[config.mk]
export PLATFORM = asap7
export DESIGN_NAME = muldiv_unit_flat
export DESIGN_NICKNAME = d
export VERILOG_FILES = /design/src/rtl/muldiv_if.sv /design/src/rtl/muldiv_unit.sv /design/src/flat_wrapper.sv
export SDC_FILE = /design/constraint.sdc
export NUM_CORES = 1
export LEC_CHECK = 0
export BUFFER_PORTS_ARGS = -buffer_cell BUFx2_ASAP7_75t_R
export CAP_MARGIN = 20
export CORE_UTILIZATION = 28
export CORNER = TC
export DETAILED_ROUTE_END_ITERATION = 10
export PLACE_DENSITY_LB_ADDON = 0.1
export SLEW_MARGIN = 10
export SYNTH_ARGS = -nofsm -noshare
export SYNTH_HDL_FRONTEND = slang
export SYNTH_SLANG_ARGS = --single-unit
[constraint.sdc]
# times in ps, capacitances in fF
create_clock -name clk -period 622 [get_ports clk]
set_input_delay 31.1 -clock clk [delete_from_list [all_inputs] [get_ports clk]]
set_output_delay 31.1 -clock clk [all_outputs]
set_load 1 [all_outputs]
[src/rtl/muldiv_if.sv]
`default_nettype none
// ============================================================================
// Module   : muldiv_if
// Purpose  : EX-stage request / HI-LO result bundle for muldiv_unit.
// Revision : 1.0
// ============================================================================
interface muldiv_if #(
    parameter int WIDTH = 32
);
    logic             start;
    logic [2:0]       op;
    logic [WIDTH-1:0] src_a;
    logic [WIDTH-1:0] src_b;
    logic             flush;
    logic             busy;
    logic             done;
    logic [WIDTH-1:0] hi;
    logic [WIDTH-1:0] lo;

    modport master (
        output start, op, src_a, src_b, flush,
        input  busy, done, hi, lo
    );

    modport slave (
        input  start, op, src_a, src_b, flush,
        output busy, done, hi, lo
    );
endinterface
`default_nettype wire

[src/rtl/muldiv_unit.sv]
`default_nettype none
// ============================================================================
// Module   : muldiv_unit
// Purpose  : HI/LO multiply/divide unit; radix-2 shift-add multiply and
//            restoring divide on magnitudes with a final sign-fix cycle.
// Revision : 1.0
// ============================================================================
module muldiv_unit #(
    parameter int WIDTH    = 32,
    parameter bit FAST_MUL = 1'b0
) (
    input  wire logic clk,
    input  wire logic rst,
    muldiv_if.slave   bus
);

    localparam int                 c_CNT_W = $clog2(WIDTH);
    localparam logic [c_CNT_W-1:0] c_LAST  = c_CNT_W'(WIDTH - 1);

    typedef enum logic [1:0] {
        S_IDLE = 2'd0,
        S_CALC = 2'd1,
        S_FIX  = 2'd2
    } state_t;

    state_t             r_state;
    state_t             w_state_nxt;
    logic [c_CNT_W-1:0] r_cnt;
    logic [WIDTH-1:0]   r_hi_p;
    logic [WIDTH-1:0]   r_lo_p;
    logic [WIDTH-1:0]   r_opd;
    logic               r_is_div;
    logic               r_neg_q;
    logic               r_neg_r;
    logic               r_dz;
    logic               r_busy;
    logic               r_done;
    logic [WIDTH-1:0]   r_hi;
    logic [WIDTH-1:0]   r_lo;

    logic               w_is_mul;
    logic               w_is_div;
    logic               w_signed;
    logic               w_accept;
    logic               w_launch;
    logic               w_fast;
    logic               w_mthi;
    logic               w_mtlo;
    logic               w_fix_wr;
    logic               w_a_neg;
    logic               w_b_neg;
    logic [WIDTH-1:0]   w_a_mag;
    logic [WIDTH-1:0]   w_b_mag;
    logic [WIDTH:0]     w_sum;
    logic [WIDTH:0]     w_shift;
    logic               w_ge;
    logic [WIDTH-1:0]   w_diff;
    logic [2*WIDTH-1:0] w_prod_mag;
    logic [2*WIDTH-1:0] w_prod;
    logic [WIDTH-1:0]   w_quo;
    logic [WIDTH-1:0]   w_rem;
    logic [2*WIDTH-1:0] w_fast_prod;

    assign w_is_mul = (bus.op[2:1] == 2'b00);
    assign w_is_div = (bus.op[2:1] == 2'b01);
    assign w_signed = ~bus.op[0];
    assign w_accept = (r_state == S_IDLE) && bus.start && !bus.flush;
    assign w_mthi   = w_accept && (bus.op == 3'b100);
    assign w_mtlo   = w_accept && (bus.op == 3'b101);
    assign w_fast   = w_accept && w_is_mul && FAST_MUL;
    assign w_launch = w_accept && (w_is_div || (w_is_mul && !FAST_MUL));

    assign w_a_neg  = w_signed && bus.src_a[WIDTH-1];
    assign w_b_neg  = w_signed && bus.src_b[WIDTH-1];
    assign w_a_mag  = w_a_neg ? (~bus.src_a + 1'b1) : bus.src_a;
    assign w_b_mag  = w_b_neg ? (~bus.src_b + 1'b1) : bus.src_b;

    // Multiply: r_hi_p accumulates, r_lo_p holds the multiplier shifting out.
    assign w_sum    = {1'b0, r_hi_p} + (r_lo_p[0] ? {1'b0, r_opd} : '0);
    // Divide: r_hi_p is the partial remainder, r_lo_p dividend/quotient.
    assign w_shift  = {r_hi_p, r_lo_p[WIDTH-1]};
    assign w_ge     = (w_shift >= {1'b0, r_opd});
    assign w_diff   = w_shift[WIDTH-1:0] - r_opd;

    assign w_prod_mag = {r_hi_p, r_lo_p};
    assign w_prod     = r_neg_q ? (~w_prod_mag + 1'b1) : w_prod_mag;
    assign w_quo      = r_dz ? '1 : (r_neg_q ? (~r_lo_p + 1'b1) : r_lo_p);
    assign w_rem      = r_neg_r ? (~r_hi_p + 1'b1) : r_hi_p;

    generate
        if (FAST_MUL) begin : g_fast_mul
            logic [2*WIDTH-1:0] w_ext_a;
            logic [2*WIDTH-1:0] w_ext_b;
            assign w_ext_a     = {{WIDTH{w_signed && bus.src_a[WIDTH-1]}}, bus.src_a};
            assign w_ext_b     = {{WIDTH{w_signed && bus.src_b[WIDTH-1]}}, bus.src_b};
            assign w_fast_prod = w_ext_a * w_ext_b;
        end else begin : g_iter_mul
            assign w_fast_prod = '0;
        end
    endgenerate

    always_comb begin
        w_state_nxt = r_state;
        w_fix_wr    = 1'b0;
        case (r_state)
            S_IDLE: begin
                if (w_launch) begin
                    w_state_nxt = S_CALC;
                end
            end
            S_CALC: begin
                if (bus.flush) begin
                    w_state_nxt = S_IDLE;
                end else if (r_cnt == c_LAST) begin
                    w_state_nxt = S_FIX;
                end
            end
            S_FIX: begin
                w_state_nxt = S_IDLE;
                w_fix_wr    = !bus.flush;
            end
            default: begin
                w_state_nxt = S_IDLE;
            end
        endcase
    end

    always_ff @(posedge clk or posedge rst) begin
        if (rst) begin
            r_state <= S_IDLE;
        end else begin
            r_state <= w_state_nxt;
        end
    end

    always_ff @(posedge clk or posedge rst) begin
        if (rst) begin
            r_cnt    <= '0;
            r_hi_p   <= '0;
            r_lo_p   <= '0;
            r_opd    <= '0;
            r_is_div <= 1'b0;
            r_neg_q  <= 1'b0;
            r_neg_r  <= 1'b0;
            r_dz     <= 1'b0;
            r_busy   <= 1'b0;
            r_done   <= 1'b0;
            r_hi     <= '0;
            r_lo     <= '0;
        end else begin
            r_busy <= (w_state_nxt != S_IDLE);
            r_done <= w_fast || w_fix_wr;

            if (w_launch) begin
                r_cnt    <= '0;
                r_hi_p   <= '0;
                r_lo_p   <= w_is_div ? w_a_mag : w_b_mag;
                r_opd    <= w_is_div ? w_b_mag : w_a_mag;
                r_is_div <= w_is_div;
                r_neg_q  <= w_a_neg ^ w_b_neg;
                r_neg_r  <= w_a_neg;
                r_dz     <= (bus.src_b == '0);
            end else if (r_state == S_CALC) begin
                r_cnt <= r_cnt + 1'b1;
                if (r_is_div) begin
                    r_hi_p <= w_ge ? w_diff : w_shift[WIDTH-1:0];
                    r_lo_p <= {r_lo_p[WIDTH-2:0], w_ge};
                end else begin
                    r_hi_p <= w_sum[WIDTH:1];
                    r_lo_p <= {w_sum[0], r_lo_p[WIDTH-1:1]};
                end
            end

            if (w_mthi) begin
                r_hi <= bus.src_a;
            end else if (w_mtlo) begin
                r_lo <= bus.src_a;
            end else if (w_fast) begin
                {r_hi, r_lo} <= w_fast_prod;
            end else if (w_fix_wr) begin
                if (r_is_div) begin
                    r_hi <= w_rem;
                    r_lo <= w_quo;
                end else begin
                    {r_hi, r_lo} <= w_prod;
                end
            end
        end
    end

    assign bus.busy = r_busy;
    assign bus.done = r_done;
    assign bus.hi   = r_hi;
    assign bus.lo   = r_lo;

endmodule
`default_nettype wire

[src/flat_wrapper.sv]
// flat-port wrapper written by rule: the top's interface ports become plain ports
module muldiv_unit_flat 
#(
    parameter int WIDTH    = 32,
    parameter bit FAST_MUL = 1'b0
)
  (clk, rst, bus_start, bus_op, bus_src_a, bus_src_b, bus_flush, bus_busy, bus_done, bus_hi, bus_lo);
  muldiv_if #(.WIDTH(WIDTH)) bus_i ();
  input  wire logic clk;
  input  wire logic rst;
  input wire logic [$bits(bus_i.start)-1:0] bus_start;
  input wire logic [$bits(bus_i.op)-1:0] bus_op;
  input wire logic [$bits(bus_i.src_a)-1:0] bus_src_a;
  input wire logic [$bits(bus_i.src_b)-1:0] bus_src_b;
  input wire logic [$bits(bus_i.flush)-1:0] bus_flush;
  output wire logic [$bits(bus_i.busy)-1:0] bus_busy;
  output wire logic [$bits(bus_i.done)-1:0] bus_done;
  output wire logic [$bits(bus_i.hi)-1:0] bus_hi;
  output wire logic [$bits(bus_i.lo)-1:0] bus_lo;
  assign bus_i.start = bus_start;
  assign bus_i.op = bus_op;
  assign bus_i.src_a = bus_src_a;
  assign bus_i.src_b = bus_src_b;
  assign bus_i.flush = bus_flush;
  assign bus_busy = bus_i.busy;
  assign bus_done = bus_i.done;
  assign bus_hi = bus_i.hi;
  assign bus_lo = bus_i.lo;
  muldiv_unit #(.WIDTH(WIDTH), .FAST_MUL(FAST_MUL)) u_core (.clk(clk), .rst(rst), .bus(bus_i));
endmodule
[asap7_excerpts/config.mk]
# Some lines of asap7/config.mk
# The design's config.mk overrides what is set with ?=.
export DONT_USE_CELLS          = *x1p*_ASAP7* *xp*_ASAP7*
export DONT_USE_CELLS          += SDF* ICG*
export MIN_ROUTING_LAYER       ?= M2
export MIN_CLK_ROUTING_LAYER   ?= M4
export MAX_ROUTING_LAYER       ?= M7
[asap7_excerpts/tech.lef]
# Some lines of asap7/lef/asap7_tech_1x_201209.lef
LAYER M1
  TYPE ROUTING ;
  DIRECTION VERTICAL ;
  PITCH 0.036 ;
  WIDTH 0.018 ;
END M1
LAYER M2
  TYPE ROUTING ;
  DIRECTION HORIZONTAL ;
  WIDTH 0.018 ;
  PITCH 0.045 0.036 ;
END M2
LAYER M3
  TYPE ROUTING ;
  DIRECTION VERTICAL ;
  PITCH 0.036 ;
  WIDTH 0.018 ;
END M3
LAYER M4
  TYPE ROUTING ;
  DIRECTION HORIZONTAL ;
  PITCH 0.048 ;
  WIDTH 0.024 ;
END M4
LAYER M5
  TYPE ROUTING ;
  DIRECTION VERTICAL ;
  PITCH 0.048 ;
  WIDTH 0.024 ;
END M5
LAYER M6
  TYPE ROUTING ;
  DIRECTION HORIZONTAL ;
  PITCH 0.064 ;
  WIDTH 0.032 ;
END M6
LAYER M7
  TYPE ROUTING ;
  DIRECTION VERTICAL ;
  PITCH 0.064 ;
  WIDTH 0.032 ;
  TYPE ROUTING ;
  DIRECTION VERTICAL ;
END M7
# Some lines of asap7/lef/asap7sc7p5t_28_R_1x_220121a.lef
SITE asap7sc7p5t
  CLASS CORE ;
  SIZE 0.054 BY 0.270 ;
END asap7sc7p5t
[asap7_excerpts/setRC.tcl]
# Some lines of asap7/setRC.tcl
# kohm/um and fF/um, for estimates until the routed wires are extracted.
set_layer_rc -layer M2 -resistance 4.62311E-02 -capacitance 1.84542E-01
set_layer_rc -layer M3 -resistance 3.63251E-02 -capacitance 1.53955E-01
set_layer_rc -layer M4 -resistance 2.03083E-02 -capacitance 1.89434E-01
set_layer_rc -layer M5 -resistance 1.93005E-02 -capacitance 1.71593E-01
set_layer_rc -layer M6 -resistance 1.18619E-02 -capacitance 1.76146E-01
set_layer_rc -layer M7 -resistance 1.25311E-02 -capacitance 1.47030E-01
set_wire_rc -signal -resistance 3.23151E-02 -capacitance 1.73323E-01
set_wire_rc -clock -resistance 5.13971E-02 -capacitance 1.44549E-01
[asap7_excerpts/cells.lib]
/* An excerpt, not the whole library; the values are those that the flow read. Cells: for some kinds
   of gate, the type with the most instances after synthesis of run 1. It also covers part of the
   worst setup path after layout of run 1. Some of that path's arcs have their delay table, with
   only the index points near the path's slews and loads. Where several tables fit an arc's edges,
   the slowest sets its delay; tables that set no delay on this path are left out. Further tables
   are examples, with their first few index points only. Units and nominal conditions, the same in
   each file, are given once. Other cells, attributes and tables are omitted. */
/* asap7/lib/NLDM/asap7sc7p5t_AO_RVT_TT_nldm_211120.lib.gz */
library (asap7sc7p5t_AO_RVT_TT_nldm_211120) {
  delay_model : table_lookup;
  capacitive_load_unit (1,ff);
  leakage_power_unit : "1pW";
  time_unit : "1ps";
  voltage_unit : "1V";
  nom_temperature : 25;
  nom_voltage : 0.7;
  operating_conditions (PVT_0P7V_25C) {
    process : 1;
    temperature : 25;
    voltage : 0.7;
  }
  lu_table_template (delay_template_7x7_x1) {
    variable_1 : input_net_transition;
    variable_2 : total_output_net_capacitance;
  }
  cell (AO21x1_ASAP7_75t_R) {
    area : 0.08748;
    leakage_power () {
      value : 121.333;
    }
    pin (Y) {
      direction : output;
      function : "(A1 * A2) + (B)";
      timing () {
        related_pin : "B";
        timing_sense : positive_unate;
        timing_type : combinational;
        when : "(!A1 * A2)";
        cell_rise (delay_template_7x7_x1) {
          index_1 ("40, 80");
          index_2 ("1.44, 2.88");
          values ( \
            "25.7789, 31.7062", \
            "31.4882, 37.377" \
          );
        }
      }
    }
    pin (A1) {
      direction : input;
      capacitance : 0.556025;
    }
    pin (A2) {
      direction : input;
      capacitance : 0.57002;
    }
    pin (B) {
      direction : input;
      capacitance : 0.570737;
    }
  }
}
/* asap7/lib/NLDM/asap7sc7p5t_INVBUF_RVT_TT_nldm_220122.lib.gz */
library (asap7sc7p5t_INVBUF_RVT_TT_nldm_211120) {
  lu_table_template (delay_template_7x7_x1) {
    variable_1 : input_net_transition;
    variable_2 : total_output_net_capacitance;
  }
  cell (BUFx2_ASAP7_75t_R) {
    area : 0.0729;
    leakage_power () {
      value : 136.426;
    }
    pin (Y) {
      direction : output;
      function : "A";
      timing () {
        related_pin : "A";
        timing_sense : positive_unate;
        timing_type : combinational;
        cell_fall (delay_template_7x7_x1) {
          index_1 ("5, 10, 20");
          index_2 ("1.44, 2.88");
          values ( \
            "18.469, 21.5177", \
            "20.1543, 23.2247", \
            "23.8343, 26.8191" \
          );
        }
      }
    }
    pin (A) {
      direction : input;
      capacitance : 0.534279;
    }
  }
  cell (INVx1_ASAP7_75t_R) {
    area : 0.04374;
    leakage_power () {
      value : 51.1588;
    }
    pin (Y) {
      direction : output;
      function : "!A";
    }
    pin (A) {
      direction : input;
      capacitance : 0.619928;
    }
  }
}
/* asap7/lib/NLDM/asap7sc7p5t_OA_RVT_TT_nldm_211120.lib.gz */
library (asap7sc7p5t_OA_RVT_TT_nldm_211120) {
  lu_table_template (delay_template_7x7_x1) {
    variable_1 : input_net_transition;
    variable_2 : total_output_net_capacitance;
  }
  cell (OA211x2_ASAP7_75t_R) {
    area : 0.11664;
    pin (Y) {
      direction : output;
      function : "(A1 * B * C) + (A2 * B * C)";
      timing () {
        related_pin : "A2";
        timing_sense : positive_unate;
        timing_type : combinational;
        cell_rise (delay_template_7x7_x1) {
          index_1 ("20, 40");
          index_2 ("2.88, 5.76");
          values ( \
            "34.1595, 41.0495", \
            "39.7212, 46.6285" \
          );
        }
      }
    }
    pin (A1) {
      direction : input;
      capacitance : 0.488092;
    }
    pin (A2) {
      direction : input;
      capacitance : 0.516908;
    }
    pin (B) {
      direction : input;
      capacitance : 0.393812;
    }
    pin (C) {
      direction : input;
      capacitance : 0.404454;
    }
  }
}
/* asap7/lib/NLDM/asap7sc7p5t_SEQ_RVT_TT_nldm_220123.lib */
library (asap7sc7p5t_SEQ_RVT_TT_nldm_220123) {
  lu_table_template (delay_template_7x7) {
    variable_1 : input_net_transition;
    variable_2 : total_output_net_capacitance;
  }
  cell (DFFASRHQNx1_ASAP7_75t_R) {
    area : 0.37908;
    pin (QN) {
      direction : output;
      function : "IQN";
      timing () {
        related_pin : "CLK";
        timing_sense : non_unate;
        timing_type : rising_edge;
        cell_rise (delay_template_7x7) {
          index_1 ("10, 20");
          index_2 ("5.76, 11.52");
          values ( \
            "80.8384, 105.117", \
            "84.197, 108.496" \
          );
        }
      }
    }
    pin (CLK) {
      direction : input;
      capacitance : 0.462899;
    }
    pin (D) {
      direction : input;
      capacitance : 0.561679;
    }
    pin (RESETN) {
      direction : input;
      capacitance : 0.73979;
    }
    pin (SETN) {
      direction : input;
      capacitance : 1.07945;
    }
    ff (IQN,IQNN) {
      clear : "!SETN";
      clocked_on : "CLK";
      next_state : "!D";
      preset : "!RESETN";
    }
  }
}
/* asap7/lib/NLDM/asap7sc7p5t_SIMPLE_RVT_TT_nldm_211120.lib.gz */
library (asap7sc7p5t_SIMPLE_RVT_TT_nldm_211120) {
  lu_table_template (delay_template_7x7_x1) {
    variable_1 : input_net_transition;
    variable_2 : total_output_net_capacitance;
  }
  power_lut_template (power_template_7x7_x1) {
    variable_1 : input_transition_time;
    variable_2 : total_output_net_capacitance;
  }
  cell (AND2x2_ASAP7_75t_R) {
    area : 0.08748;
    pin (Y) {
      direction : output;
      function : "(A * B)";
      timing () {
        related_pin : "B";
        timing_sense : positive_unate;
        timing_type : combinational;
        cell_rise (delay_template_7x7_x1) {
          index_1 ("40, 80");
          index_2 ("5.76, 11.52");
          values ( \
            "39.2134, 50.9233", \
            "46.0417, 57.8838" \
          );
        }
      }
    }
    pin (A) {
      direction : input;
      capacitance : 0.483326;
    }
    pin (B) {
      direction : input;
      capacitance : 0.526322;
    }
  }
  cell (XNOR2x2_ASAP7_75t_R) {
    area : 0.16038;
    leakage_power () {
      value : 236.537;
    }
    pin (Y) {
      direction : output;
      function : "(A * B) + (!A * !B)";
      timing () {
        related_pin : "B";
        timing_sense : negative_unate;
        timing_type : combinational;
        when : "!A";
        cell_fall (delay_template_7x7_x1) {
          index_1 ("10, 20");
          index_2 ("1.44, 2.88, 5.76");
          values ( \
            "35.6131, 39.2336, 45.1802", \
            "38.2382, 41.883, 47.8217" \
          );
        }
      }
      internal_power () {
        related_pin : "B";
        when : "!A";
        rise_power (power_template_7x7_x1) {
          index_1 ("5, 10, 20");
          index_2 ("1.44, 2.88");
          values ( \
            "0.489691, 0.497529", \
            "0.485732, 0.493245", \
            "0.479902, 0.487415" \
          );
        }
      }
    }
    pin (A) {
      direction : input;
      capacitance : 0.972655;
    }
    pin (B) {
      direction : input;
      capacitance : 0.940348;
    }
  }
}
======== Cells and area after synthesis of run 1, for the excerpt's cell types ========
cells by type
  cell type         count  total area (µm²)
  AO21x1            244    21.345
  XNOR2x2           239    38.331
  INVx1             190    8.311
  BUFx2             182    13.268
  DFFASRHQNx1       173    65.581
  AND2x2            138    12.072
  OA211x2           62     7.232
  other types (37)  1032   112.835
  all cells         2260   278.974

======== Worst setup path after layout of run 1, arc by arc ========
Extracted parasitics: loads include the wires, and delays are computed at the effective capacitance, not at the whole load.
start of the path
  path type ............................... register to register
  launch clock arrival .................... 85.9 ps
arc by arc
  cell type    timing arc  edges         wire delay to the input (ps)  slew at the input (ps)  fanout  load (fF)  arc delay (ps)  arrival at the output (ps)
  DFFASRHQNx1  CLK to QN   rise to rise  0.0                           14.5                    10      8.52       93.5            179.4
  AND5x1       A to Y      rise to rise  1.2                           89.8                    4       3.15       62.4            243.0
  AND5x2       E to Y      rise to rise  0.4                           38.5                    7       6.39       56.2            299.6
  AND2x2       B to Y      rise to rise  1.8                           40.6                    8       5.78       38.8            340.1
  AND5x1       E to Y      rise to rise  1.3                           32.5                    4       2.89       53.0            394.4
  AND5x1       C to Y      rise to rise  0.3                           36.3                    2       2.72       52.4            447.1
  OA211x2      A2 to Y     rise to rise  0.6                           34.6                    7       4.78       42.5            490.1
  AO22x1       A2 to Y     rise to rise  0.5                           32.0                    6       4.64       46.2            536.9
  AO21x1       B to Y      rise to rise  1.3                           50.0                    1       1.56       27.6            565.8
  XNOR2x2      B to Y      rise to fall  0.2                           18.9                    1       0.59       35.8            601.8
  AO221x1      B1 to Y     fall to fall  0.0                           9.9                     1       0.58       27.4            629.3
  BUFx2        A to Y      fall to fall  0.0                           12.8                    1       0.64       19.5            648.8
end of the path
  data arrival time ....................... 648.9 ps
  data required time ...................... 699.9 ps
  slack ................................... 51.0 ps

==> impl_summary.txt, run 1 <==
----------------------------------------------------
[Placed design]
  Total of buffers placed on input and output ports ... between 100 and 150
  Cells after DPL ... 2749
  Routability congestion estimate ... 0.591
  Detailed-placement wirelength estimate ... about 7700 microns

[Timing]
  Final clock skew ... 12.1 ps
  Worst hold-check slack ... ~5.6 ps
  Final total negative setup slack ... 0 ps
  Final Hold Vio Count ... 0
  Total of endpoints with negative setup slack in the final report ... 0
  Fmax ... approximately 1800 MHz
  Unrepaired setup endpoints after global routing ... no
  Relative max-transition margin ... 0.259
  Tcrit/Tclk final ... 0.918
  Number of pins with negative max-slew slack in the final report ... 0
  Transition time at the pin with the least slew margin ... between 200 and 250 ps
  Post-layout min period ... 571 ps

[Final layout]
  Number of nets in the layout ... ~2.6k
  Leading cell type in the layout, fill and taps excluded ... AO21x1_ASAP7_75t_R
  Final Non-Filler Cells ... 2878
  Fraction of final layout cells with drive strength greater than 1 ... 0.408
  Area Overhead vs Synth ... 12.4%
  Antenna Cells ... 0
  Share of the core filled with cells ... 0.317
  Fillcell total ... 4975
  Commonest cells after routing, fill and taps aside ... AO21x1_ASAP7_75t_R, XNOR2x2_ASAP7_75t_R, BUFx2_ASAP7_75t_R

[Yosys]
  Compound-Gate Fraction of Synth Area ... 0.299
  Combinational family with the most area after synthesis ... compound AO/OA/AOI/OAI gates
  Synthesized netlist cell count ... about 2.3k
  Simple logic cell fraction of the synthesized area ... 0.228
  Async SR Flop Fraction ... 1.00
  Synthesized area ... 279 sq um
  Synth area leaders ... DFFASRHQNx1_ASAP7_75t_R, XNOR2x2_ASAP7_75t_R, AO21x1_ASAP7_75t_R
  Sequential share of the synthesized area ... 0.235
  Share of the synthesized area in the top cell type ... 0.235
  Adder-cell share of the synthesized area ... 0.0113
  Number of storage elements in the synthesis netlist ... 173
  Synth Warn # ... 1
  Post-synthesis xor/xnor area fraction ... 0.150
  Post-Syn Area per Cell ... roughly 0.12 sq um
  Dominant register cell in the synthesized netlist ... DFFASRHQNx1_ASAP7_75t_R
  Number of unique standard cell types used by synthesis ... 44
  Cell type with the highest aggregate area in the netlist ... DFFASRHQNx1_ASAP7_75t_R

[Global routing]
  Overall track demand over capacity in global routing ... 0.107
  Largest net degree at the start of global routing ... 80
  Wire length of the first global-routing pass ... ~14000 microns
  Number of global-route vias before repair ... between 20k and 25k
  Remaining Overflow, GRT ... 0

[Power]
  Share of power burned in the clock network ... 0.134
  Sw power ... 0.00131 W
  Reg power frac ... 0.201
  Fraction of power consumed by combinational cells ... 0.665
  Cell leakage power ... about 240 nW
  Maximum ir drop on the vdd rail ... approximately 2600 uV
  Cell-internal power ... ~0.0017 W
  Switching Fraction ... 0.440
  Power per standard cell area ... 9520 mW/mm^2

[CTS]
  TritonCTS clock tree ... built
  Clock transition at the registers of the reported paths ... about 18 ps
  Number of sinks handled by clock tree synthesis ... 173
  Clock Tree Buf Depth ... 2
  Number of cells upsized or downsized after cts ... 0
  H-tree depth ... 4
  Num CTS Buffers ... 17
  Skew-Pair Late Insertion Delay ... approximately 90 ps
  Post-CTS repair timing setup buffer count ... 0
  Cell at the root of the clock tree ... BUFx8_ASAP7_75t_R

[Critical path]
  Dominant delay contributor by cell family on the critical path ... simple AND/OR/NAND/NOR gates
  Crit path buf inv count ... 1
  Cell at the slowest stage of the critical path ... DFFASRHQNx1_ASAP7_75t_R
  CP Data Arrival Time ... roughly 650 ps
  CP max stage delay ... 94 ps
  Max FO, Critical Path ... 10
  Worst setup path category ... flip-flop to flip-flop
  Cell depth of the worst flop-to-flop path ... 11
  Critical path startpoint category ... flip-flop
  FF-to-FF Start ... u_core.r_lo_p[0]
  R2r setup slk ... a little over 50 ps
  R2R Path End ... u_core.bus.hi[25]
  Crit. End Element ... flip-flop
  Critical path cell sequence ... AND5x1 -> AND5x2 -> AND2x2 -> AND5x1 -> AND5x1 -> OA211x2 -> AO22x1 -> AO21x1 -> XNOR2x2 -> AO221x1 -> BUFx2
  Most used cell, CP ... AND5x1_ASAP7_75t_R
  Worst EP required ... between 600 and 700 ps

[Min path]
  Hold-critical path depth ... 4
  HP Start ... bus_src_a[16]
  Hold WC Path Type ... input port to flip-flop
  Hold Path Sink ... u_core.bus.lo[16]

[Die]
  Width of the die ... about 34 microns
  Starting utilization of the core area ... 0.282
  Total die area ... 0.00113 sq mm
  I/O pin cnt ... between 100 and 150
  Standard-cell row count ... about 120
  Vertical extent of the die ... between 30 and 40 microns
  Core area ... around 1000 sq um

[Status]
  Result of the run ... complete, no violations

[Detailed routing]
  Initial detailed-routing violation count ... between 600 and 700
  Average via count per standard cell ... between 8 and 9
  Post-detailed-route count of antenna-violating nets ... 0
  Detail-routed net length per standard cell ... ~3.6 microns
  Remaining DRCs ... 0
  Detailed-route wire length ... just over 10000 microns
  Count of TritonRoute iterations in the first routing pass ... 4
  Via count ... about 24k

[Flow run]
  Total of max-cap violations ... 0

----------------------------------------------------
per-stage QoR:
step	setup WS [ps]	power (W)	cell area [sq um]
floorplan	15.5	0.00221	286
global placement	88.6	0.00257	298
detailed placement	80.8	0.00257	298
CTS	63.5	0.00299	313
global route	43.4	0.00309	314
finish	51.0	0.00299	314
state kept, by name, indices dropped and copies added, names as in the netlist:
| name | cells |
|---|---|
| u_core.bus.lo | 32 |
| u_core.bus.hi | 32 |
| u_core.r_hi_p | 32 |
| u_core.r_dz | 1 |
| u_core.r_neg_r | 1 |
| u_core.r_neg_q | 1 |
| u_core.r_is_div | 1 |
| u_core.r_lo_p | 32 |
| u_core.r_opd | 32 |
| u_core.bus.busy | 1 |
| u_core.r_state | 2 |
| u_core.r_cnt | 5 |
| u_core.bus.done | 1 |
cell type report:
class	count	area [sq um]	share of cell area
repair buffers	306	23.8	0.0758
flip-flops and latches	173	65.6	0.209
multi-input cells	1713	192	0.611
clock inverters	11	1.95	0.00623
inverters	190	8.38	0.0267
well taps	291	8.49	0.0271
clock buffers	21	6.12	0.0195
tie cells	173	7.57	0.0241
Yosys cell counts, types with 2 or more instances:
cell type / instances
OAI22x1_ASAP7_75t_R: 4
XNOR2x2_ASAP7_75t_R: 239
AO21x1_ASAP7_75t_R: 244
BUFx2_ASAP7_75t_R: 182
OR5x1_ASAP7_75t_R: 13
XOR2x2_ASAP7_75t_R: 20
OR3x1_ASAP7_75t_R: 84
OA21x2_ASAP7_75t_R: 143
OAI21x1_ASAP7_75t_R: 33
OR2x2_ASAP7_75t_R: 52
AND5x1_ASAP7_75t_R: 23
AO221x1_ASAP7_75t_R: 75
OR4x1_ASAP7_75t_R: 22
AO32x1_ASAP7_75t_R: 57
AOI22x1_ASAP7_75t_R: 5
OA31x2_ASAP7_75t_R: 3
AOI21x1_ASAP7_75t_R: 42
OA22x2_ASAP7_75t_R: 8
MAJx2_ASAP7_75t_R: 21
NOR2x1_ASAP7_75t_R: 103
AO211x2_ASAP7_75t_R: 4
NAND2x1_ASAP7_75t_R: 118
AO33x2_ASAP7_75t_R: 2
AO222x2_ASAP7_75t_R: 11
NOR3x1_ASAP7_75t_R: 6
AO31x2_ASAP7_75t_R: 7
AND2x2_ASAP7_75t_R: 138
AND3x1_ASAP7_75t_R: 86
OA211x2_ASAP7_75t_R: 62
FAx1_ASAP7_75t_R: 2
NAND3x1_ASAP7_75t_R: 6
AO22x1_ASAP7_75t_R: 22
AOI211x1_ASAP7_75t_R: 13
AND4x1_ASAP7_75t_R: 39
DFFASRHQNx1_ASAP7_75t_R: 173
INVx1_ASAP7_75t_R: 190
worst max-delay path by stage:
stage | startpoint | endpoint | slack, ps | cells past startpoint
final | u_core.r_lo_p[0] | u_core.bus.hi[25] | 51 | 11
after global routing | u_core.r_lo_p[0] | u_core.bus.hi[25] | 43 | 11
after CTS | u_core.r_lo_p[0] | u_core.bus.hi[25] | 63 | 11
after detailed placement | u_core.r_lo_p[0] | u_core.bus.hi[16] | 81 | 10
after global placement | u_core.r_lo_p[0] | u_core.bus.hi[16] | 89 | 10
after floorplan | u_core.r_lo_p[0] | u_core.r_hi_p[27] | 16 | 17
worst min-delay path, delay by kind of cell:
family	cells	cell delay, ps
AOI/OAI and AO/OA	2	41
buffers and inverters	2	39
power by group through the flow:
stage	clock network, W	registers, W	logic [W]
after floorplan	0	0.000520	0.00169
after global placement	0	0.000606	0.00197
after global routing	0.000416	0.000609	0.00206
final	0.000400	0.000599	0.00199
after CTS	0.000407	0.000599	0.00198
after detailed placement	0	0.000605	0.00196
repair_timing:
action,in CTS,in global routing
endpoints found under the setup margin,0,0
hold buffers,96,1
endpoints found under the hold margin,130,1
routing by layer:
layer	vias up	track usage	wire (microns)
M1	8483	-	-
M2	14300	0.259	4310
M3	1432	0.216	4980
M4	196	0.0248	727
M5	0	0.0212	220
M6	0	0	0
M7	-	0	0
cell families (layout without fill, tap and decap cells):
family          count (synthesis)  in the layout
other cells                     1            173
fa+ha+maj                      23             23
xor+xnor                      260            260
flops                         173            173
compound gates                739            739
buf+inv                       373            528
simple gates                  691            691
Power figures use the tool's default switching activity.
==> inputs of run 2 (changes only) <==
--- a/config.mk
+++ b/config.mk
@@ -7,6 +7,8 @@
 export LEC_CHECK = 0
 export BUFFER_PORTS_ARGS = -buffer_cell BUFx2_ASAP7_75t_R
 export CAP_MARGIN = 20
+export CELL_PAD_IN_SITES_DETAIL_PLACEMENT = 1
+export CELL_PAD_IN_SITES_GLOBAL_PLACEMENT = 2
 export CORE_UTILIZATION = 28
 export CORNER = TC
 export DETAILED_ROUTE_END_ITERATION = 10
==> impl_summary.txt, run 2 (same netlist as run 1, synthesis figures left out) <==
----------------------------------------------------
[Final layout]
  Area of the multi-input gates ... 192 sq um (unchanged)
  Fraction of final layout cells with drive strength greater than 1 ... 0.411 (+0.00312)
  Area used by sequential logic in the layout ... 65.6 sq um (unchanged)
  Share of the core filled with cells ... 0.318 (+0.000561)
  Leading cell type in the layout, fill and taps excluded ... AO21x1_ASAP7_75t_R
  Area Overhead vs Synth ... 12.6%
  Commonest cells after routing, fill and taps aside ... AO21x1_ASAP7_75t_R, XNOR2x2_ASAP7_75t_R, BUFx2_ASAP7_75t_R
  Final Non-Filler Cells ... 2890 (+0.42%)
  Antenna Cells ... 0 (unchanged)
  Fillcell total ... 5684 (+14%)
  Number of nets in the layout ... 2660 (+0.49%)

[CTS]
  Skew-Pair Late Insertion Delay ... 90 ps (about the same)
  Number of sinks handled by clock tree synthesis ... 173 (unchanged)
  H-tree depth ... 4 (unchanged)
  Clock transition at the registers of the reported paths ... 15 ps (-3 ps)
  Num CTS Buffers ... 17 (unchanged)
  TritonCTS clock tree ... built
  Number of cells upsized or downsized after cts ... 0 (unchanged)
  Cell at the root of the clock tree ... BUFx8_ASAP7_75t_R
  Clock Tree Buf Depth ... 2 (unchanged)

[Timing]
  Final total negative setup slack ... 0 ps (unchanged)
  Transition time at the pin with the least slew margin ... 281 ps (+44.0 ps)
  Tcrit/Tclk final ... 0.874 (-0.0436)
  Unrepaired setup endpoints after global routing ... no
  Worst hold-check slack ... 9.64 ps (+4.02 ps)
  Relative max-transition margin ... 0.122 (-0.138)
  Total of endpoints with negative setup slack in the final report ... 0 (unchanged)
  Final clock skew ... 10.1 ps (-2.06 ps)
  Fmax ... 1840 MHz (+5.0%)
  Final Hold Vio Count ... 0 (unchanged)
  Number of pins with negative max-slew slack in the final report ... 0 (unchanged)
  Post-route worst setup slack ... 78.1 ps (+27.1 ps)
  Post-layout min period ... 544 ps (-27.1 ps)

[Critical path]
  Cell at the slowest stage of the critical path ... DFFASRHQNx1_ASAP7_75t_R
  CP Data Arrival Time ... 621 ps (-28 ps)
  Worst EP required ... 699 ps (about the same)
  Critical path cell sequence ... AND5x1 -> AND5x2 -> AND2x2 -> AND5x1 -> AND5x1 -> OA211x2 -> AO22x1 -> OA21x2 -> XNOR2x2 -> AO221x1
  Worst setup path category ... flip-flop to flip-flop
  Max FO, Critical Path ... 8 (-2)
  Crit. End Element ... flip-flop
  CP max stage delay ... 82 ps (-11 ps)
  Crit path buf inv count ... 0 (-1)
  Most used cell, CP ... AND5x1_ASAP7_75t_R
  Dominant delay contributor by cell family on the critical path ... simple AND/OR/NAND/NOR gates
  R2r setup slk ... 78 ps (+27 ps)
  Critical path startpoint category ... flip-flop

[Placed design]
  Cells after DPL ... 2764 (+0.55%)
  Routability congestion estimate ... 0.595 (+0.71%)
  Total of buffers placed on input and output ports ... 136 (unchanged)
  Post-Place Worst Slack ... 88.7 ps (+7.93 ps)
  Detailed-placement wirelength estimate ... 8310 microns (+8.3%)

[Die]
  Width of the die ... 33.6 microns (unchanged)
  Vertical extent of the die ... 33.6 microns (unchanged)
  Core area ... 988 sq um (unchanged)
  I/O pin cnt ... 137 (unchanged)
  Total die area ... 0.00113 sq mm (unchanged)
  Starting utilization of the core area ... 0.282 (unchanged)
  Standard-cell row count ... 116 (unchanged)

[Detailed routing]
  Via count ... 24.5k (+0.46%)
  Average via count per standard cell ... 8.49 (about the same)
  Initial detailed-routing violation count ... 575 (-11%)
  Post-detailed-route count of antenna-violating nets ... 0 (unchanged)
  Remaining DRCs ... 0 (unchanged)
  Detail-routed net length per standard cell ... 3.75 microns (+5.5%)
  Count of TritonRoute iterations in the first routing pass ... 5 (+1)
  Detailed-route wire length ... 10800 microns (+5.9%)

[Status]
  Result of the run ... complete, no violations

[Global routing]
  Overall track demand over capacity in global routing ... 0.114 (+0.00675)
  Remaining Overflow, GRT ... 0 (unchanged)
  Wire length of the first global-routing pass ... 15100 microns (+5.7%)
  Largest net degree at the start of global routing ... 78 (-2.5%)
  Number of global-route vias before repair ... 21.6k (+3.1%)

[Power]
  Cell-internal power ... 0.00167 W (+0.21%)
  Cell leakage power ... 237 nW (+0.82%)
  Maximum ir drop on the vdd rail ... 2950 uV (+12%)
  Share of power burned in the clock network ... 0.127 (-0.007)
  Reg power frac ... 0.202 (about the same)
  Switching Fraction ... 0.440 (about the same)
  Sw power ... 0.00132 W (+0.24%)
  Power per standard cell area ... 9530 mW/mm^2 (about the same)
  Fraction of power consumed by combinational cells ... 0.671 (+0.006)

[Flow run]
  Total of max-cap violations ... 0 (unchanged)

[Min path]
  Hold WC Path Type ... input port to flip-flop

----------------------------------------------------
run 2: layer usage:
layer,wire [microns],global-route usage,vias to the layer above
M1,-,-,8508
M2,4650,0.277,14700
M3,5400,0.238,1210
M4,603,0.0165,148
M5,184,0.0180,2
M6,0,0,2
M7,7,0,-
run 2: final timing paths:
kind,startpoint,end,cells after the start
max in group asynchronous,rst,u_core.r_opd[10],6
max reg2reg,u_core.r_lo_p[2],u_core.bus.hi[16],10
min reg2reg,u_core.bus.lo[27],u_core.bus.lo[27],1
min,bus_src_a[13],u_core.bus.lo[13],4
min in group asynchronous,rst,u_core.bus.lo[17],5
max,u_core.r_lo_p[2],u_core.bus.hi[16],10
run 2: metrics by stage:
step,area (sq um),total power [W]
after floorplan,286,0.00221
after global placement,300,0.00260
after detailed placement,300,0.00260
after CTS,314,0.00300
after global routing,314,0.00310
final,314,0.00299
run 2: cell type report:
| class | instances | area share |
|---|---|---|
| clock buffers | 21 | 0.0192 |
| clock inverters | 10 | 0.00376 |
| inverters | 190 | 0.0267 |
| multi-input cells | 1713 | 0.610 |
| flip-flops and latches | 173 | 0.209 |
| well taps | 291 | 0.0270 |
| tie cells | 173 | 0.0241 |
| repair buffers | 319 | 0.0802 |
run 2: tightest hold or removal path, delay by kind of cell:
family,cells,cell delay [ps]
AOI/OAI and AO/OA,2,41
buffers and inverters,2,37
run 2: power groups by stage:
stage	logic [W]	clock network, W	registers (W)
2_1_floorplan	0.00169	0	0.000520
3_3_place_gp	0.00199	0	0.000607
3_5_place_dp	0.00199	0	0.000609
4_1_cts	0.00201	0.000385	0.000603
5_1_grt	0.00209	0.000397	0.000613
6_report	0.00201	0.000379	0.000604
run 2: repair_timing:
action	in CTS	in global routing
endpoints found under the hold margin	130	0
hold buffers	95	0
setup buffers	0	0
